This run uses the ASAP7 PDK with modified .lib files. The gates' delay, capacitance and power values were changed, so the results differ from those of the original ASAP7. The other PDK files (.lef, .gds, wire RC) are unchanged.

--- src/rtl/hazard_ctrl.sv ---
// Pipeline sequencing controller for the 5-stage core: load-use stalls,
// MEM-resolved redirects, data-memory freezes and saturating event counters.
module hazard_ctrl #(
    parameter int CNT_W = 16
) (
    input  logic             clk,
    input  logic             rst,
    input  logic [4:0]       id_rs,
    input  logic [4:0]       id_rt,
    input  logic             id_uses_rt,
    input  logic             ex_MemRead,
    input  logic [4:0]       ex_rt,
    input  logic             mem_redirect,
    input  logic             mem_busy,
    output logic             pc_write,
    output logic             if_id_write,
    output logic             if_id_flush,
    output logic             id_ex_flush,
    output logic             ex_mem_flush,
    output logic             pipe_hold,
    output logic [CNT_W-1:0] stall_count,
    output logic [CNT_W-1:0] flush_count
);

    typedef enum logic [1:0] {
        RUN    = 2'd0,
        LU     = 2'd1,
        FREEZE = 2'd2
    } state_t;

    state_t state, state_nx;

    logic lu;
    logic sel_busy;
    logic sel_redir;
    logic sel_lu;
    logic stall_inc;
    logic flush_inc;

    assign lu = ex_MemRead && (ex_rt != 5'd0) &&
                ((ex_rt == id_rs) || (id_uses_rt && (ex_rt == id_rt)));

    // Mutually exclusive selects encode the fixed priority rst > busy > redirect > lu
    assign sel_busy  = !rst && mem_busy;
    assign sel_redir = !rst && !mem_busy && mem_redirect;
    assign sel_lu    = !rst && !mem_busy && !mem_redirect && lu && (state != LU);

    always_comb begin
        pc_write     = 1'b1;
        if_id_write  = 1'b1;
        if_id_flush  = 1'b0;
        id_ex_flush  = 1'b0;
        ex_mem_flush = 1'b0;
        pipe_hold    = 1'b0;
        state_nx     = RUN;
        stall_inc    = 1'b0;
        flush_inc    = 1'b0;
        unique case (1'b1)
            rst: begin
                pc_write     = 1'b0;
                if_id_write  = 1'b0;
                if_id_flush  = 1'b1;
                id_ex_flush  = 1'b1;
                ex_mem_flush = 1'b1;
            end
            sel_busy: begin
                pc_write    = 1'b0;
                if_id_write = 1'b0;
                pipe_hold   = 1'b1;
                state_nx    = FREEZE;
                stall_inc   = 1'b1;
            end
            sel_redir: begin
                if_id_write  = 1'b0;
                if_id_flush  = 1'b1;
                id_ex_flush  = 1'b1;
                ex_mem_flush = 1'b1;
                flush_inc    = 1'b1;
            end
            sel_lu: begin
                pc_write    = 1'b0;
                if_id_write = 1'b0;
                id_ex_flush = 1'b1;
                state_nx    = LU;
                stall_inc   = 1'b1;
            end
            default: ;
        endcase
    end

    always_ff @(posedge clk) begin
        if (rst) begin
            state       <= RUN;
            stall_count <= '0;
            flush_count <= '0;
        end else begin
            state <= state_nx;
            if (stall_inc && (stall_count != '1))
                stall_count <= stall_count + CNT_W'(1);
            if (flush_inc && (flush_count != '1))
                flush_count <= flush_count + CNT_W'(1);
        end
    end

endmodule

--- config.mk ---
export PLATFORM = asap7
export DESIGN_NAME = hazard_ctrl
export DESIGN_NICKNAME = d
export VERILOG_FILES = /design/src/rtl/hazard_ctrl.sv
export SDC_FILE = /design/constraint.sdc
export NUM_CORES = 1
export LEC_CHECK = 0
export BC_NLDM_LIB_FILES = /design/modified/asap7sc7p5t_AO_RVT_FF_nldm_211120.lib /design/modified/asap7sc7p5t_INVBUF_RVT_FF_nldm_220122.lib /design/modified/asap7sc7p5t_OA_RVT_FF_nldm_211120.lib /design/modified/asap7sc7p5t_SIMPLE_RVT_FF_nldm_211120.lib /design/modified/asap7sc7p5t_SEQ_RVT_FF_nldm_220123.lib
export BUFFER_PORTS_ARGS = -buffer_cell BUFx2_ASAP7_75t_R
export CAP_MARGIN = 20
export CORE_MARGIN = 2
export CORE_UTILIZATION = 45
export CORNER = BC
export DETAILED_ROUTE_END_ITERATION = 8
export HOLD_SLACK_MARGIN = 2.0
export PLACE_DENSITY = 0.71
export SYNTH_ARGS = -nofsm -noshare
export SYNTH_HDL_FRONTEND = slang
export SYNTH_SLANG_ARGS = --single-unit
--- constraint.sdc ---
# times in ps, capacitances in fF
create_clock -name clk -period 250 [get_ports clk]
set_input_delay 50 -clock clk [delete_from_list [all_inputs] [get_ports clk]]
set_output_delay 50 -clock clk [all_outputs]
set_load 10 [all_outputs]
--- asap7_excerpts/config.mk ---
# Excerpt of asap7/config.mk
# A value set with ?= is a default, which the design's own settings replace.
export DONT_USE_CELLS          = *x1p*_ASAP7* *xp*_ASAP7*
export DONT_USE_CELLS          += SDF* ICG*
export MIN_ROUTING_LAYER       ?= M2
export MIN_CLK_ROUTING_LAYER   ?= M4
export MAX_ROUTING_LAYER       ?= M7
--- asap7_excerpts/tech.lef ---
# Excerpt of asap7/lef/asap7_tech_1x_201209.lef
LAYER M1
  TYPE ROUTING ;
  DIRECTION VERTICAL ;
  PITCH 0.036 ;
  WIDTH 0.018 ;
END M1
LAYER M2
  TYPE ROUTING ;
  DIRECTION HORIZONTAL ;
  WIDTH 0.018 ;
  PITCH 0.045 0.036 ;
END M2
LAYER M3
  TYPE ROUTING ;
  DIRECTION VERTICAL ;
  PITCH 0.036 ;
  WIDTH 0.018 ;
END M3
LAYER M4
  TYPE ROUTING ;
  DIRECTION HORIZONTAL ;
  PITCH 0.048 ;
  WIDTH 0.024 ;
END M4
LAYER M5
  TYPE ROUTING ;
  DIRECTION VERTICAL ;
  PITCH 0.048 ;
  WIDTH 0.024 ;
END M5
LAYER M6
  TYPE ROUTING ;
  DIRECTION HORIZONTAL ;
  PITCH 0.064 ;
  WIDTH 0.032 ;
END M6
LAYER M7
  TYPE ROUTING ;
  DIRECTION VERTICAL ;
  PITCH 0.064 ;
  WIDTH 0.032 ;
  TYPE ROUTING ;
  DIRECTION VERTICAL ;
END M7
# Excerpt of asap7/lef/asap7sc7p5t_28_R_1x_220121a.lef
SITE asap7sc7p5t
  CLASS CORE ;
  SIZE 0.054 BY 0.270 ;
END asap7sc7p5t
--- asap7_excerpts/setRC.tcl ---
# Excerpt of asap7/setRC.tcl
# Resistance in kohm and capacitance in fF, per um of wire. Final timing uses extracted values instead.
set_layer_rc -layer M2 -resistance 4.62311E-02 -capacitance 1.84542E-01
set_layer_rc -layer M3 -resistance 3.63251E-02 -capacitance 1.53955E-01
set_layer_rc -layer M4 -resistance 2.03083E-02 -capacitance 1.89434E-01
set_layer_rc -layer M5 -resistance 1.93005E-02 -capacitance 1.71593E-01
set_layer_rc -layer M6 -resistance 1.18619E-02 -capacitance 1.76146E-01
set_layer_rc -layer M7 -resistance 1.25311E-02 -capacitance 1.47030E-01
set_wire_rc -signal -resistance 3.23151E-02 -capacitance 1.73323E-01
set_wire_rc -clock -resistance 5.13971E-02 -capacitance 1.44549E-01
--- asap7_excerpts/modified/cells.lib ---
/* modified .lib (not the original values) */
/* An excerpt, not the whole library; the values are the modified ones that the flow read. Cells:
   for some kinds of gate, the type with the most instances after synthesis (run 1). It also covers
   part of the worst setup path after synthesis (run 1). Some of that path's arcs have their delay
   table, with only the index points near the path's slews and loads. Of an arc's conditions, only
   those that set its delay on the path are kept. Further tables are examples, with their first few
   index points only. All files have the units and conditions of the first. Everything else is left
   out. */
/* /design/modified/asap7sc7p5t_AO_RVT_FF_nldm_211120.lib (modified) */
library (asap7sc7p5t_AO_RVT_FF_nldm_211120) {
  delay_model : table_lookup;
  capacitive_load_unit (1,ff);
  leakage_power_unit : "1pW";
  time_unit : "1ps";
  voltage_unit : "1V";
  input_threshold_pct_fall : 50;
  input_threshold_pct_rise : 50;
  nom_voltage : 0.77;
  output_threshold_pct_fall : 50;
  output_threshold_pct_rise : 50;
  slew_lower_threshold_pct_fall : 10;
  slew_lower_threshold_pct_rise : 10;
  slew_upper_threshold_pct_fall : 90;
  slew_upper_threshold_pct_rise : 90;
  lu_table_template (delay_template_7x7_x1) {
    variable_1 : input_net_transition;
    variable_2 : total_output_net_capacitance;
  }
  power_lut_template (power_template_7x7_x1) {
    variable_1 : input_transition_time;
    variable_2 : total_output_net_capacitance;
  }
  cell (AO21x1_ASAP7_75t_R) {
    area : 0.08748;
    leakage_power () {
      value : 79.5546;
    }
    pin (Y) {
      direction : output;
      function : "(A1 * A2) + (B)";
      max_capacitance : 46.08;
      timing () {
        related_pin : "A1";
        timing_sense : positive_unate;
        timing_type : combinational;
        cell_rise (delay_template_7x7_x1) {
          index_1 ("5, 10, 20");
          index_2 ("0.72, 1.44, 2.88");
          values ( \
            "11.9363, 14.1383, 18.0824", \
            "12.7862, 14.9918, 18.9307", \
            "14.1934, 16.4394, 20.4201" \
          );
        }
      }
      internal_power () {
        related_pin : "B";
        when : "(!A1 * !A2)";
        rise_power (power_template_7x7_x1) {
          index_1 ("5, 10");
          index_2 ("0.72, 1.44");
          values ( \
            "0.0809659, 0.084775", \
            "0.0770783, 0.0802126" \
          );
        }
      }
    }
    pin (A1) {
      direction : input;
      capacitance : 0.78741;
    }
    pin (A2) {
      direction : input;
      capacitance : 0.8054;
    }
    pin (B) {
      direction : input;
      capacitance : 0.805768;
    }
  }
}
/* /design/modified/asap7sc7p5t_INVBUF_RVT_FF_nldm_220122.lib (modified) */
library (asap7sc7p5t_INVBUF_RVT_FF_nldm_211120) {
  lu_table_template (delay_template_7x7_x1) {
    variable_1 : input_net_transition;
    variable_2 : total_output_net_capacitance;
  }
  cell (BUFx2_ASAP7_75t_R) {
    area : 0.0729;
    leakage_power () {
      value : 42.6195;
    }
    pin (Y) {
      direction : output;
      function : "A";
      max_capacitance : 92.16;
      timing () {
        related_pin : "A";
        timing_sense : positive_unate;
        timing_type : combinational;
        cell_rise (delay_template_7x7_x1) {
          index_1 ("5, 10");
          index_2 ("2.88, 5.76");
          values ( \
            "10.7535, 13.6653", \
            "11.8441, 14.7577" \
          );
        }
      }
    }
    pin (A) {
      direction : input;
      capacitance : 0.588583;
    }
  }
  cell (INVx1_ASAP7_75t_R) {
    area : 0.04374;
    leakage_power () {
      value : 18.2651;
    }
    pin (Y) {
      direction : output;
      function : "!A";
      max_capacitance : 46.08;
      timing () {
        related_pin : "A";
        timing_sense : negative_unate;
        timing_type : combinational;
        cell_rise (delay_template_7x7_x1) {
          index_1 ("5, 10, 20");
          index_2 ("5.76, 11.52");
          values ( \
            "12.5792, 22.8555", \
            "13.7277, 23.9833", \
            "16.101, 26.324" \
          );
        }
      }
    }
    pin (A) {
      direction : input;
      capacitance : 0.847808;
    }
  }
}
/* /design/modified/asap7sc7p5t_OA_RVT_FF_nldm_211120.lib (modified) */
library (asap7sc7p5t_OA_RVT_FF_nldm_211120) {
  lu_table_template (delay_template_7x7_x1) {
    variable_1 : input_net_transition;
    variable_2 : total_output_net_capacitance;
  }
  cell (OA211x2_ASAP7_75t_R) {
    area : 0.11664;
    leakage_power () {
      value : 108.771;
    }
    pin (Y) {
      direction : output;
      function : "(A1 * B * C) + (A2 * B * C)";
      max_capacitance : 92.16;
      timing () {
        related_pin : "C";
        timing_sense : positive_unate;
        timing_type : combinational;
        when : "(A1 * A2 * B)";
        cell_fall (delay_template_7x7_x1) {
          index_1 ("10, 20, 40");
          index_2 ("1.44, 2.88");
          values ( \
            "30.1041, 33.1677", \
            "33.5489, 36.6176", \
            "40.9983, 44.0691" \
          );
        }
      }
    }
    pin (A1) {
      direction : input;
      capacitance : 0.687281;
    }
    pin (A2) {
      direction : input;
      capacitance : 0.724432;
    }
    pin (B) {
      direction : input;
      capacitance : 0.555012;
    }
    pin (C) {
      direction : input;
      capacitance : 0.568021;
    }
  }
}
/* /design/modified/asap7sc7p5t_SIMPLE_RVT_FF_nldm_211120.lib (modified) */
library (asap7sc7p5t_SIMPLE_RVT_FF_nldm_250407) {
  lu_table_template (delay_template_7x7) {
    variable_1 : input_net_transition;
    variable_2 : total_output_net_capacitance;
  }
  power_lut_template (power_template_7x7) {
    variable_1 : input_transition_time;
    variable_2 : total_output_net_capacitance;
  }
  cell (AND2x2_ASAP7_75t_R) {
    area : 0.08748;
    pin (Y) {
      direction : output;
      function : "(A * B)";
      max_capacitance : 92.16;
      timing () {
        related_pin : "A";
        timing_sense : positive_unate;
        timing_type : combinational;
        cell_fall (delay_template_7x7) {
          index_1 ("5, 10, 20");
          index_2 ("1.44, 2.88");
          values ( \
            "14.4931, 16.7042", \
            "16.16, 18.3712", \
            "19.4194, 21.6316" \
          );
        }
      }
    }
    pin (A) {
      direction : input;
      capacitance : 0.52594;
    }
    pin (B) {
      direction : input;
      capacitance : 0.53662;
    }
  }
  cell (AND3x1_ASAP7_75t_R) {
    area : 0.08748;
    cell_leakage_power : 39.3342;
    leakage_power () {
      value : 39.3342;
    }
    pin (Y) {
      direction : output;
      function : "(A * B * C)";
      max_capacitance : 46.08;
    }
    pin (A) {
      direction : input;
      capacitance : 0.607589;
    }
    pin (B) {
      direction : input;
      capacitance : 0.569576;
    }
    pin (C) {
      direction : input;
      capacitance : 0.600238;
    }
  }
  cell (NAND2x1_ASAP7_75t_R) {
    area : 0.08748;
    cell_leakage_power : 57.688;
    leakage_power () {
      value : 57.688;
    }
    pin (Y) {
      direction : output;
      function : "(!A) + (!B)";
      max_capacitance : 46.08;
      timing () {
        related_pin : "A";
        timing_sense : negative_unate;
        timing_type : combinational;
        cell_rise (delay_template_7x7) {
          index_1 ("5, 10, 20");
          index_2 ("0.72, 1.44, 2.88");
          values ( \
            "6.51415, 8.19605, 11.4654", \
            "7.89094, 9.58289, 12.8745", \
            "10.3272, 12.3404, 15.7618" \
          );
        }
      }
    }
    pin (A) {
      direction : input;
      capacitance : 1.18688;
    }
    pin (B) {
      direction : input;
      capacitance : 1.1886;
    }
  }
  cell (NOR2x1_ASAP7_75t_R) {
    area : 0.08748;
    cell_leakage_power : 25.6888;
    leakage_power () {
      value : 25.6888;
    }
    pin (Y) {
      direction : output;
      function : "(!A * !B)";
      max_capacitance : 46.08;
    }
    pin (A) {
      direction : input;
      capacitance : 0.99139;
    }
    pin (B) {
      direction : input;
      capacitance : 1.00481;
    }
  }
  cell (NOR3x1_ASAP7_75t_R) {
    area : 0.16038;
    pin (Y) {
      direction : output;
      function : "(!A * !B * !C)";
      max_capacitance : 46.08;
      timing () {
        related_pin : "B";
        timing_sense : negative_unate;
        timing_type : combinational;
        cell_fall (delay_template_7x7) {
          index_1 ("10, 20");
          index_2 ("0.72, 1.44");
          values ( \
            "9.94947, 11.7866", \
            "12.5358, 14.7129" \
          );
        }
      }
    }
    pin (A) {
      direction : input;
      capacitance : 1.30606;
    }
    pin (B) {
      direction : input;
      capacitance : 1.27081;
    }
    pin (C) {
      direction : input;
      capacitance : 1.23505;
    }
  }
  cell (OR4x1_ASAP7_75t_R) {
    area : 0.10206;
    cell_leakage_power : 47.1202;
    leakage_power () {
      value : 47.1202;
    }
    pin (Y) {
      direction : output;
      function : "(A) + (B) + (C) + (D)";
      max_capacitance : 46.08;
      timing () {
        related_pin : "D";
        timing_sense : positive_unate;
        timing_type : combinational;
        cell_fall (delay_template_7x7) {
          index_1 ("5, 10");
          index_2 ("0.72, 1.44");
          values ( \
            "25.7322, 28.6387", \
            "26.5351, 29.4395" \
          );
        }
      }
    }
    pin (A) {
      direction : input;
      capacitance : 0.571529;
    }
    pin (B) {
      direction : input;
      capacitance : 0.533871;
    }
    pin (C) {
      direction : input;
      capacitance : 0.532731;
    }
    pin (D) {
      direction : input;
      capacitance : 0.548485;
    }
  }
  cell (XNOR2x2_ASAP7_75t_R) {
    area : 0.16038;
    cell_leakage_power : 121.948;
    leakage_power () {
      value : 121.948;
    }
    pin (Y) {
      direction : output;
      function : "(A * B) + (!A * !B)";
      max_capacitance : 92.16;
      timing () {
        related_pin : "A";
        timing_sense : non_unate;
        timing_type : combinational;
        cell_rise (delay_template_7x7) {
          index_1 ("5, 10");
          index_2 ("1.44, 2.88");
          values ( \
            "24.2603, 26.9132", \
            "25.6121, 28.2713" \
          );
        }
      }
      internal_power () {
        related_pin : "B";
        rise_power (power_template_7x7) {
          index_1 ("5, 10");
          index_2 ("1.44, 2.88");
          values ( \
            "1.12751, 1.1453", \
            "1.11674, 1.13347" \
          );
        }
      }
    }
    pin (A) {
      direction : input;
      capacitance : 1.11471;
    }
    pin (B) {
      direction : input;
      capacitance : 1.04477;
    }
  }
}
/* /design/modified/asap7sc7p5t_SEQ_RVT_FF_nldm_220123.lib (modified) */
library (asap7sc7p5t_SEQ_RVT_FF_nldm_220123) {
  lu_table_template (delay_template_7x7) {
    variable_1 : input_net_transition;
    variable_2 : total_output_net_capacitance;
  }
  power_lut_template (passive_power_template_7x1) {
    variable_1 : input_transition_time;
  }
  cell (DFFHQNx1_ASAP7_75t_R) {
    area : 0.2916;
    leakage_power () {
      value : 138.642;
    }
    pin (QN) {
      direction : output;
      function : "IQN";
      max_capacitance : 46.08;
      timing () {
        related_pin : "CLK";
        timing_sense : non_unate;
        timing_type : rising_edge;
        cell_rise (delay_template_7x7) {
          index_1 ("5, 10");
          index_2 ("0.72, 1.44");
          values ( \
            "26.6664, 29.2981", \
            "27.909, 30.5092" \
          );
        }
      }
    }
    pin (CLK) {
      direction : input;
      capacitance : 0.642072;
      internal_power () {
        when : "(!D * !QN)";
        fall_power (passive_power_template_7x1) {
          index_1 ("5, 10, 20");
          values ( \
            "0.47446, 0.47063, 0.467221" \
          );
        }
      }
    }
    pin (D) {
      direction : input;
      capacitance : 0.76426;
    }
    ff (IQN,IQNN) {
      clocked_on : "CLK";
      next_state : "!D";
    }
  }
}
Results with the modified .lib:
======== Word level (Yosys, flattened, before mapping) ========
Index checks and enable logic that the tools add are counted.
storage, ports and cells
  memory bits (read-only) ................. 0
  latch bits .............................. 0
  bits of input ports ..................... 21
  memories ................................ 0
  bits in writable memories ............... 0
  logic and storage cells ................. 39
  flip-flop bits (word level) ............. 34
operators by class
  magnitude comparators ................... 0
  reduce and logical (&&, ||, !) cells .... 21
  div/mod/pow operators ................... 0
  add/sub/neg operators ................... 2
  equality and inequality tests ........... 5
  mux-type cells .......................... 8
  bitwise operators ....................... 0
  $mul .................................... 0
  shift operators ......................... 0
operators by type and width
  kind                     number
  $add A16 B1 Y16 const B  2
  $ne A16 B16 Y1 const B   2
  $logic_and A1 B1 Y1      11
  $eq A5 B5 Y1             2
  $mux W1                  7
  $reduce_or A3 Y1         2
  $reduce_bool A5 Y1       1
  $pmux W2 S2              1
  $reduce_or A2 Y1         2
  $reduce_or A4 Y1         1
  $logic_not A1 Y1         3
  $ne A2 B1 Y1 const B     1
  $logic_or A1 B1 Y1       1

======== Depth between registers and ports, before layout ========
Gate-level depths: netlist (run 1).
  depth in word-level cells ............... 9
  gate-level depth with buffers ........... 8

======== Worst setup path after synthesis (run 1) ========
Ideal clock, no wire load.
  kind .................................... input to output
  start ................................... input port mem_busy
  end ..................................... output port if_id_write
  cell stages on the path ................. 7
  arrival time ............................ 185.1 ps
  required time ........................... 200.0 ps
  buffers on the path ..................... 1
  setup slack ............................. 14.9 ps
  cell sequence ........................... BUFx2 NOR3x1 OA211x2 AND2x2 AND2x2 OR4x1 INVx1
between the ends
  longest elaborated chain between the ends .. 7
ends and longest elaborated chain
  item                              line    RTL
  start: declaration                14      input logic mem_busy,
  $logic_not A1 Y1                  45, 46
  $logic_and A1 B1 Y1               45, 46
  $logic_and A1 B1 Y1 (3 in a row)  46      assign sel_lu = !rst && !mem_busy && !mem_redirect && lu && (state != LU);
  $reduce_or A4 Y1 (no line) (*)    -
  $mux W1 (*)                       58      unique case (1'b1)
  end: declaration                  16      output logic if_id_write,
Mark *: on every way between the ends. The rest lies on a longest branch, timed or not.

======== Worst setup path in the final report (run 1) ========
  start ................................... input port ex_rt[2]
  end ..................................... output port if_id_write
between the ends
  longest elaborated chain between the ends .. 8
ends and longest elaborated chain
  item                                  line  RTL
  start: declaration                    12    input logic [4:0] ex_rt,
  $eq A5 B5 Y1                          41    ((ex_rt == id_rs) || (id_uses_rt && (ex_rt == id_rt)));
  $logic_and A1 B1 Y1                   41
  $logic_or A1 B1 Y1                    41
  $logic_and A1 B1 Y1 (*)               40    assign lu = ex_MemRead && (ex_rt != 5'd0) &&
  $logic_and A1 B1 Y1 (*) (2 in a row)  46
  $reduce_or A4 Y1 (no line) (*)        -
  $mux W1 (*)                           58
Marks and branches as above.

======== Use of the excerpt's cells after synthesis (run 1) ========
cells by type
  library cell                   number  area (um^2)
  INVx1                          38      1.662
  DFFHQNx1                       34      9.914
  AO21x1                         20      1.750
  NAND2x1                        19      1.662
  AND3x1                         18      1.575
  XNOR2x2                        12      1.925
  AND2x2                         10      0.875
  NOR2x1                         10      0.875
  OR4x1                          9       0.919
  BUFx2                          7       0.510
  NOR3x1                         3       0.481
  OA211x2                        3       0.350
  types not in the excerpt (17)  44      4.870
  all cells                      227     27.367

======== Slew, load and delay along the worst setup path after synthesis (run 1) ========
Ideal clock, no wire load.
launch
  kind .................................... input to output
  arrival at the input port ............... 50.0 ps
arc by arc
  library cell  arc   transitions  input transition (ps)  fanout  output load (fF)  arc delay (ps)  output arrival (ps)
  BUFx2         A->Y  rise->rise   0.0                    7       5.62              12.4            62.4
  NOR3x1        B->Y  rise->fall   13.9                   1       0.56              10.5            72.9
  OA211x2       C->Y  fall->fall   10.7                   2       1.29              30.0            103.0
  AND2x2        A->Y  fall->fall   11.4                   3       2.07              17.6            120.6
  AND2x2        A->Y  fall->fall   8.6                    3       1.87              16.4            136.9
  OR4x1         D->Y  fall->fall   8.2                    1       0.85              26.8            163.7
  INVx1         A->Y  fall->rise   10.7                   1       10.00             21.4            185.1
at the end point
  arrival time ............................ 185.1 ps
  required time ........................... 200.0 ps
  setup slack ............................. 14.9 ps

Results with the modified .lib:
==> metrics.txt, run 1 <==
Port Buf Inserts=58; outcome=finished, final reports clean; cells after synthesis=227; setup ws final=9.36 ps; crit path capture type=output pin; Max clock buf depth=2; Ports=59; gr usage total=0.0492; gr busiest metal=M2; Area growth, synth to finish=23.2%; Multi-input gate area=15.0 um2; Core Rows=28; WHS=33.9 ps; via count=2038; CP Max Fanout=3; setup fix buffers added after clock tree synthesis=0; Period minus WS final=241 ps; synthesis-stage register bit count=34; Final Instance Count excl. Fillers=345; # DRC=0; DP Wirelength=443 um; starting density of the core=0.469; register area=9.91 um2; Num CTS Buffers=5; GRT M2 Usage=0.101; max_cap viols=0; Worst setup SP type=input pin; Resize count post-CTS=0; CTS root buffer=BUFx2; first-pass GRT wire length=893 um; Hold Path Depth=1; final setup vio count=0; Cell variety after synth=29; Placer Congestion=0.546; die area=139 um2; fin crit share=0.963; Core Area=58.4 um2; nets@finish=309; Final ANT Viol Nets=0; Clock Latency Late Sink=28 ps; WP data arrival=191 ps; M2 WL=223 um; relative slew slack=0.877; die width=11.8 um; setup_tns=0 ps; Congestion Overflow GR=0; H-tree depth=2; RSZ-0062 raised after global routing=no; cells on worst reg2reg path=7; clk sinks=34; WL M3=240 um; Post-Syn Area=27.4 um2; simple-gate area share of the yosys netlist=0.351; worst slack at placement=9.08 ps; grt M4 use=0.0295; Routed WL=551 um; largest net degree at the start of global routing=29; Iter 0 DRT Violations=50; fin. max-slew vios=0; Pwr per Cell Area=9180 nW/um2; VDD IR-drop max=2.25 mV; DR WL M4=64 um; Compound-Gate Fraction of Synth Area=0.120; Synth Warn #=1; WP data required=200 ps; fillers=345; post-synthesis sequential area ratio=0.362; syn_nets=248; share of cells above drive strength 1=0.398; vias in the first global route=1930; Final Hold Vio Count=0; CP Class=input pin to output pin; Hold-fix buffers, CTS=0; # diodes=0; slew at the pin closest to its max-slew limit=39.3 ps; grt M3 use=0.0923; drt pass-1 iters=2; Layout Skew=2.62 ps; largest family of logic cells by synthesized area=simple AND/OR/NAND/NOR gates; Worst-path clk slew=19 ps; worst hold path type=flop to flop; Placed Cells=337; CTS tree=built; Achievable Freq=4160 MHz; Static Leak=15.9 nW; DR vias/cell=5.91; post-synthesis adder-cell area fraction=0; XOR/XNOR share of the synthesized area=0.0767; Mean Syn Cell Area=0.121 um2; Die Ht=11.8 um; WL per Instance=1.60 um
-- power breakdown --
| part | switching, mW | internal (mW) | leakage, nW | total [mW] |
|---|---|---|---|---|
| logic | 0.0309 | 0.0193 | 10.5 | 0.0501 |
| registers | 0.00144 | 0.133 | 5.15 | 0.135 |
| clock network | 0.0827 | 0.0419 | 0.298 | 0.125 |
| total | 0.115 | 0.195 | 15.9 | 0.310 |
-- cells in the final DEF, fill, tap and decap left out, drive strengths merged --
master,count
OAI21,2
INV,38
OR2,5
OR4,10
AND3,24
XNOR2,13
AND5,2
AOI211,1
NOR3,3
AND4,2
BUF,71
DFFHQN,34
AOI21,5
OA211,3
OR3,9
OR5,3
OA21,2
NAND2,21
NOR2,10
AND2,11
AO21,20
-- worst paths after layout --
| kind | slack [ps] | end | start |
|---|---|---|---|
| setup reg to reg | 15 | stall_count[12] | stall_count[0] |
| hold / removal | 34 | flush_count[9] | flush_count[9] |
| hold reg to reg | 34 | flush_count[9] | flush_count[9] |
| setup / recovery | 9 | if_id_write | ex_rt[2] |
-- synth_stat cells --
cell	number	share of area
AND2x2	10	0.032
AND2x4	1	0.0053
AND3x1	18	0.058
AND3x2	6	0.022
AND4x1	1	0.0037
AND4x2	1	0.0043
AND5x1	2	0.0085
AO21x1	20	0.064
AOI211x1	1	0.0064
AOI21x1	5	0.021
BUFx2	7	0.019
BUFx6f	2	0.011
DFFHQNx1	34	0.36
INVx1	38	0.061
NAND2x1	19	0.061
NAND2x2	2	0.011
NOR2x1	10	0.032
NOR3x1	3	0.018
OA211x2	3	0.013
OA21x2	2	0.0075
OAI21x1	2	0.0085
OR2x2	5	0.016
OR3x1	8	0.026
OR3x2	1	0.0037
OR4x1	9	0.034
OR4x2	1	0.0043
OR5x1	3	0.013
XNOR2x1	1	0.0064
XNOR2x2	12	0.070
-- stage by stage --
stage | util | instance area [um2] | total power, mW
5_1_grt | 0.578 | 33.7 | 0.320
3_5_place_dp | 0.564 | 32.9 | 0.191
4_1_cts | 0.578 | 33.7 | 0.312
2_1_floorplan | - | 27.4 | 0.179
6_report | 0.578 | 33.7 | 0.310
3_3_place_gp | 0.564 | 32.9 | 0.191
-- state kept, by name, summed over array words and instances (netlist names) --
| name | count |
|---|---|
| flush_count | 16 |
| stall_count | 16 |
| state | 2 |
-- layer usage --
layer	up-vias	part of all wire
M1	866	-
M2	1032	0.40
M3	107	0.44
M4	33	0.12
M5	0	0.040
M6	0	0
M7	-	0
-- area by class of cell --
type                            count  share of cell area
Sequential cell                    34               0.294
Tap cell                           56              0.0484
Multi-Input combinational cell    146               0.444
Inverter                           38              0.0493
Clock buffer                        8              0.0238
Timing Repair Buffer               63               0.140
-- worst max-delay path, cell delays in order --
cell and delay (ps):
BUFx2 10, XNOR2x2 28, AND5x1 18, AO21x1 17
AND2x2 16, OR4x1 28, INVx1 5, BUFx2 17
-- kinds of logic after synthesis --
kind of cell           after synthesis
XOR/XNOR                            13
AND/OR/NAND/NOR                    100
AO/OA/AOI/OAI                       33
flip-flops                          34
buffers and inverters               47
Power figures use the tool's default switching activity.
==> run 2: changes to the inputs <==
--- a/config.mk
+++ b/config.mk
@@ -9,11 +9,11 @@
 export BUFFER_PORTS_ARGS = -buffer_cell BUFx2_ASAP7_75t_R
 export CAP_MARGIN = 20
 export CORE_MARGIN = 2
-export CORE_UTILIZATION = 45
+export CORE_UTILIZATION = 53
 export CORNER = BC
 export DETAILED_ROUTE_END_ITERATION = 8
 export HOLD_SLACK_MARGIN = 2.0
-export PLACE_DENSITY = 0.71
+export PLACE_DENSITY = 0.93
 export SYNTH_ARGS = -nofsm -noshare
 export SYNTH_HDL_FRONTEND = slang
 export SYNTH_SLANG_ARGS = --single-unit
Results with the modified .lib:
==> run 2 against run 1 <==
Die area fell by 10%. Clock skew rose by 0.36 ps. Power fell by 3.8%. Flip-flop and latch count did not move. Non-clock buffer count rose by 1. Sequential power barely moved. Cell count fell by 0.87%. Combinational power rose by 2%. Maximum frequency fell by 0.33%. Highest routed layer unchanged.
==> metrics.txt, run 2 (synthesis gave the netlist of run 1 again) <==
Ports=59 (unchanged); die area=125 um2 (was 139 um2); largest net degree at the start of global routing=29 (unchanged); Placer Congestion=0.553 (was 0.546); Area growth, synth to finish=22.6% (was 23.2%); CTS root buffer=BUFx2 (unchanged); Congestion Overflow GR=0 (unchanged); post-route design area=33.6 um2 (was 33.7 um2); Max clock buf depth=2 (unchanged); Core Rows=26 (was 28); slew at the pin closest to its max-slew limit=43.4 ps (was 39.3 ps); Achievable Freq=4140 MHz (was 4160 MHz); setup_tns=0 ps (unchanged); DP Wirelength=455 um (was 443 um); Clock power frac=0.377 (was 0.403); starting density of the core=0.547 (was 0.469); biggest regs=flush_count x16, stall_count x16, state x2 (unchanged); Iter 0 DRT Violations=39 (was 50); via count=2082 (was 2038); DR vias/cell=6.09 (was 5.91); CP Class=input pin to output pin (unchanged); CTS tree=built (unchanged); CP Max Fanout=5 (was 3); # diodes=0 (unchanged); vias in the first global route=2011 (was 1930); CP max stage cell=OA211x2 (was XNOR2x2); gr usage total=0.0545 (was 0.0492); sw frac=0.380 (was 0.371); setup fix buffers added after clock tree synthesis=0 (unchanged); Period minus WS final=241 ps (about the same); Hold-fix buffers, CTS=0 (unchanged); Placed Cells=334 (was 337); nets@finish=310 (was 309); slowest stage delay, CP=31 ps (was 28 ps); commonest non-fill, non-tap cell in the layout=BUFx2 (unchanged); Layout Skew=2.99 ps (was 2.62 ps); first-pass GRT wire length=898 um (was 893 um); Worst setup SP type=input pin (unchanged); Final Instance Count excl. Fillers=342 (was 345); Pwr per Cell Area=8870 nW/um2 (was 9180 nW/um2); Port Buf Inserts=58 (unchanged); fin. max-slew vios=0 (unchanged); worst hold path type=flop to flop (unchanged); relative slew slack=0.865 (was 0.877); Clock Latency Late Sink=28 ps (about the same); clk sinks=34 (unchanged); placed inst area=32.9 um2 (about the same); Core Area=50.0 um2 (was 58.4 um2); RSZ-0062 raised after global routing=no (unchanged); cell family with most CP delay=simple AND/OR/NAND/NOR gates (unchanged); register area=9.91 um2 (unchanged); final setup vio count=0 (unchanged); outcome=finished, final reports clean (unchanged); Die Ht=11.2 um (was 11.8 um); CP bufs+invs=3 (unchanged); Multi-input gate area=15.0 um2 (unchanged); WL per Instance=1.63 um (was 1.60 um); most frequent cells in the layout=63 x BUFx2, 38 x INVx1, 34 x DFFHQNx1 (unchanged); net switching power figure=113 uW (was 115 uW); critical path cell sequence=BUFx2, NOR3x1, OA211x2, AND2x2, AND2x2, OR4x1, INVx1, BUFx2 (was BUFx2, XNOR2x2, AND5x1, AO21x1, AND2x2, OR4x1, INVx1, BUFx2); WL M3=272 um (was 240 um); crit path capture type=output pin (unchanged); fillers=275 (was 345); Resize count post-CTS=0 (unchanged); DR WL M4=68 um (was 64 um); Num CTS Buffers=5 (unchanged); M2 WL=190 um (was 223 um); final core utilization=0.671 (was 0.578); Worst-path clk slew=20 ps (was 19 ps); Static Leak=15.9 nW (about the same); Final Hold Vio Count=0 (unchanged); # DRC=0 (unchanged); die width=11.2 um (was 11.8 um); max_cap viols=0 (unchanged); internal power=185 uW (was 195 uW); Final ANT Viol Nets=0 (unchanged); share of cells above drive strength 1=0.400 (was 0.398); VDD IR-drop max=2.64 mV (was 2.25 mV); drt pass-1 iters=4 (was 2); WP data required=200 ps (about the same); combinational power share=0.171 (was 0.162); Routed WL=556 um (was 551 um); Reg power frac=0.452 (was 0.435); H-tree depth=2 (unchanged); WP data arrival=191 ps (about the same); fin crit share=0.966 (was 0.963)
## run 2: worst paths after layout
check,slack (ps),start,end,cells after the start
worst max-delay path,9,mem_redirect,if_id_write,8
worst min register to register,34,flush_count[9],flush_count[9],1
worst max register to register,15,stall_count[1],stall_count[0],7
worst min-delay path,34,flush_count[9],flush_count[9],1
## run 2: per-stage QoR
step	worst slack (ps)	hold slack, ps	power, mW
6_report	8.56	34.3	0.298
3_3_place_gp	10.4	33.6	0.190
4_1_cts	8.12	34.0	0.299
3_5_place_dp	8.27	34.0	0.191
5_1_grt	3.90	36.0	0.306
2_1_floorplan	14.9	32.1	0.179
## run 2: metal layers
metal | track usage | vias up | share of wire
M1 | - | 868 | -
M2 | 0.100 | 1058 | 0.34
M3 | 0.113 | 123 | 0.49
M4 | 0.0342 | 33 | 0.12
M5 | 0.0179 | 0 | 0.043
M6 | 0 | 0 | 0
M7 | 0 | - | 0
## run 2: area by class of cell
cell class | instances | share of cell area
inverters | 38 | 0.0495
clock inverters | 1 | 0.00174
clock buffers | 7 | 0.0182
well taps | 52 | 0.0452
flip-flops and latches | 34 | 0.295
repair buffers | 64 | 0.143
multi-input cells | 146 | 0.447
## run 2: power by group through the flow
stage	clock network, mW	logic [mW]	registers [mW]
2_1_floorplan	0	0.0387	0.140
3_3_place_gp	0	0.0507	0.140
3_5_place_dp	0	0.0513	0.140
4_1_cts	0.113	0.0513	0.135
5_1_grt	0.119	0.0530	0.135
6_report	0.112	0.0510	0.135
==> run 3: changes to the inputs <==
--- a/config.mk
+++ b/config.mk
@@ -5,15 +5,16 @@
 export SDC_FILE = /design/constraint.sdc
 export NUM_CORES = 1
 export LEC_CHECK = 0
+export ABC_AREA = 1
 export BC_NLDM_LIB_FILES = /design/modified/asap7sc7p5t_AO_RVT_FF_nldm_211120.lib /design/modified/asap7sc7p5t_INVBUF_RVT_FF_nldm_220122.lib /design/modified/asap7sc7p5t_OA_RVT_FF_nldm_211120.lib /design/modified/asap7sc7p5t_SIMPLE_RVT_FF_nldm_211120.lib /design/modified/asap7sc7p5t_SEQ_RVT_FF_nldm_220123.lib
 export BUFFER_PORTS_ARGS = -buffer_cell BUFx2_ASAP7_75t_R
 export CAP_MARGIN = 20
 export CORE_MARGIN = 2
-export CORE_UTILIZATION = 53
+export CORE_UTILIZATION = 57
 export CORNER = BC
 export DETAILED_ROUTE_END_ITERATION = 8
 export HOLD_SLACK_MARGIN = 2.0
-export PLACE_DENSITY = 0.93
+export PLACE_DENSITY = 0.95
 export SYNTH_ARGS = -nofsm -noshare
 export SYNTH_HDL_FRONTEND = slang
 export SYNTH_SLANG_ARGS = --single-unit
Results with the modified .lib:
==> run 3 against run 2 <==
Maximum frequency is 6.0% higher. Via count up 31%. Critical path depth increased by 2. Die area grew 22%. Worst hold slack better by 0.53 ps. Sequential power is essentially flat. Count of clock-buffer cells in the layout is 1 lower. Flip-flop and latch count unchanged. Sequential share of layout area fell by 7.9 points. Combinational power up 33%. Clock skew increased by 0.29 ps. Critical endpoint unchanged. Largest power group unchanged.
==> metrics.txt, run 3 <==
Worst-path clk slew=22 ps (was 20 ps); worst hold path type=input pin to flop (was flop to flop); Congestion Overflow GR=0 (unchanged); biggest regs=flush_count x16, stall_count x16, state x2 (unchanged); synthesis-stage register bit count=34 (unchanged); first-pass GRT wire length=1260 um (was 898 um); VDD IR-drop max=2.27 mV (was 2.64 mV); CTS tree=built (unchanged); slew at the pin closest to its max-slew limit=88.0 ps (was 43.4 ps); Placed Cells=437 (was 334); Pwr per Cell Area=6990 nW/um2 (was 8870 nW/um2); RSZ-0062 raised after global routing=no (unchanged); clk sinks=34 (unchanged); critical path cell sequence=BUFx2, INVx5, NAND2x2, INVx1, AND3x1, NAND2x1, NOR2x2, NAND2x1, AND3x1, BUFx2 (was BUFx2, NOR3x1, OA211x2, AND2x2, AND2x2, OR4x1, INVx1, BUFx2); share of cells above drive strength 1=0.299 (was 0.400); # DRC=0 (unchanged); fin. max-slew vios=0 (unchanged); FFs w/ async S/R, synth=0 (unchanged); most frequent cells after synthesis=58 x NAND2x1, 52 x INVx1, 34 x DFFHQNx1, 31 x NAND3x1, 29 x AOI21x1 (was 38 x INVx1, 34 x DFFHQNx1, 20 x AO21x1, 19 x NAND2x1, 18 x AND3x1); Final ANT Viol Nets=0 (unchanged); setup_tns=0 ps (unchanged); WL per Instance=1.70 um (was 1.63 um); # diodes=0 (unchanged); Static Leak=21.8 nW (was 15.9 nW); syn_nets=346 (was 248); gr usage total=0.0629 (was 0.0545); outcome=finished, final reports clean (unchanged); Cell variety after synth=29 (unchanged); DP Wirelength=625 um (was 455 um); Hold-fix buffers, CTS=0 (unchanged); CP bufs+invs=4 (was 3); die width=12.4 um (was 11.2 um); relative slew slack=0.725 (was 0.865); cells after synthesis=325 (was 227); Placer Congestion=0.534 (was 0.553); Mean Syn Cell Area=0.123 um2 (was 0.121 um2); Resize count post-CTS=0 (unchanged); Ports=59 (unchanged); top-area cell type share of the netlist area=0.248 (was 0.362); Max clock buf depth=2 (unchanged); Routed WL=756 um (was 556 um); Worst setup SP type=input pin (unchanged); crit path capture type=output pin (unchanged); Layout Skew=3.28 ps (was 2.99 ps); post-synthesis sequential area ratio=0.248 (was 0.362); Port Buf Inserts=58 (unchanged); Synth Warn #=1 (unchanged); fin crit share=0.911 (was 0.966); Final Hold Vio Count=0 (unchanged); cell family with most CP delay=simple AND/OR/NAND/NOR gates (unchanged); WP data arrival=178 ps (was 191 ps); starting density of the core=0.593 (was 0.547); commonest non-fill, non-tap cell in the layout=BUFx2 (unchanged); Core Area=67.4 um2 (was 50.0 um2); Area growth, synth to finish=14.6% (was 22.6%); setup fix buffers added after clock tree synthesis=0 (unchanged); slowest stage delay, CP=20 ps (was 31 ps); most frequent cells in the layout=63 x BUFx2, 58 x NAND2x1, 52 x INVx1 (was 63 x BUFx2, 38 x INVx1, 34 x DFFHQNx1); die area=153 um2 (was 125 um2); Period minus WS final=228 ps (was 241 ps); Iter 0 DRT Violations=37 (was 39); Post-Syn Area=39.9 um2 (was 27.4 um2); WP data required=200 ps (about the same); top-count cell post-synth=NAND2x1 (was INVx1); placed inst area=45.1 um2 (was 32.9 um2); CP Max Fanout=10 (was 5); CP Class=input pin to output pin (unchanged); final setup vio count=0 (unchanged); Clock Latency Late Sink=29 ps (was 28 ps); CP max stage cell=AND3x1 (was OA211x2); CTS root buffer=BUFx2 (unchanged); via count=2722 (was 2082); DR vias/cell=6.12 (was 6.09); nets@finish=405 (was 310); Achievable Freq=4390 MHz (was 4140 MHz); top post-synthesis cells by area=DFFHQNx1 25%, NAND2x1 13%, NAND3x1 12% (was DFFHQNx1 36%, XNOR2x2 7.0%, AO21x1 6.4%); Synth Flop Type=DFFHQNx1 (unchanged); max_cap viols=0 (unchanged); Final Instance Count excl. Fillers=445 (was 342); drt pass-1 iters=2 (was 4); vias in the first global route=2726 (was 2011); Core Rows=30 (was 26); Die Ht=12.4 um (was 11.2 um); Num CTS Buffers=5 (unchanged); H-tree depth=2 (unchanged); largest net degree at the start of global routing=27 (was 29); largest area contributor in the netlist=DFFHQNx1 (unchanged); post-route design area=45.8 um2 (was 33.6 um2)
run 3: cell count changes after synthesis, moves of 14 or more:
cell / previous run / this run
OAI21x1: 2 / 21
AO21x1: 20 / 4
NAND2x1: 19 / 58
AOI21x1: 5 / 29
INVx1: 38 / 52
XOR2x2: 0 / 15
NAND3x1: 0 / 31
NOR2x1: 10 / 26
run 3: cells by family after synthesis:
| logic type | Yosys count | share of synthesized area |
|---|---|---|
| xor gates and xnor gates | 16 | 0.0642 |
| and+or+nand+nor | 148 | 0.423 |
| DFF | 34 | 0.248 |
| AOI/OAI and AO/OA | 57 | 0.164 |
| buffers and inverters | 70 | 0.100 |
run 3: worst reg2reg max path, stage by stage, from the launching register on:
cell      delay, ps
DFFHQNx1         44
NOR2x2           23
NAND3x2          20
NOR3x2           22
NAND3x2          19
NOR2x2           27
INVx4            23
NAND3x1          14
AOI21x1          10
run 3: path summary, 6_finish.rpt:
kind / startpoint / endpoint / slack [ps] / cells after the start
max: rst / if_id_write / 22 / 10
min: mem_busy / state[1] / 35 / 3
max reg2reg: stall_count[0] / stall_count[2] / 39 / 8
min reg2reg: flush_count[15] / flush_count[15] / 38 / 1
run 3: area by class of cell:
| type | count | area (um2) |
|---|---|---|
| multi-input cells | 221 | 26.0 |
| clock buffers | 6 | 0.510 |
| flip-flops and latches | 34 | 9.91 |
| well taps | 60 | 1.75 |
| repair buffers | 63 | 4.67 |
| fillers | 356 | 21.6 |
| clock inverters | 2 | 0.146 |
| inverters | 59 | 2.76 |
run 3: layer usage:
metal | track usage | wire length, um | vias up
M7 | 0 | 0 | -
M6 | 0 | 0 | 0
M5 | 0.0196 | 31 | 0
M4 | 0.0230 | 67 | 46
M3 | 0.137 | 408 | 121
M2 | 0.124 | 248 | 1427
M1 | - | - | 1128
run 3: stage by stage:
stage / worst slack (ps) / hold WS [ps] / util / total power, mW
after floorplan: 22.1 / 36.3 / - / 0.195
after global placement: 24.2 / 37.6 / 0.670 / 0.208
after detailed placement: 22.5 / 38.6 / 0.670 / 0.209
after CTS: 22.2 / 34.5 / 0.680 / 0.321
after global routing: 16.3 / 34.4 / 0.680 / 0.330
final: 22.2 / 34.8 / 0.680 / 0.320
run 3: power breakdown:
group	internal (mW)	switching, mW
clock network	0.0274	0.0892
registers	0.133	0.00230
logic	0.0153	0.0525
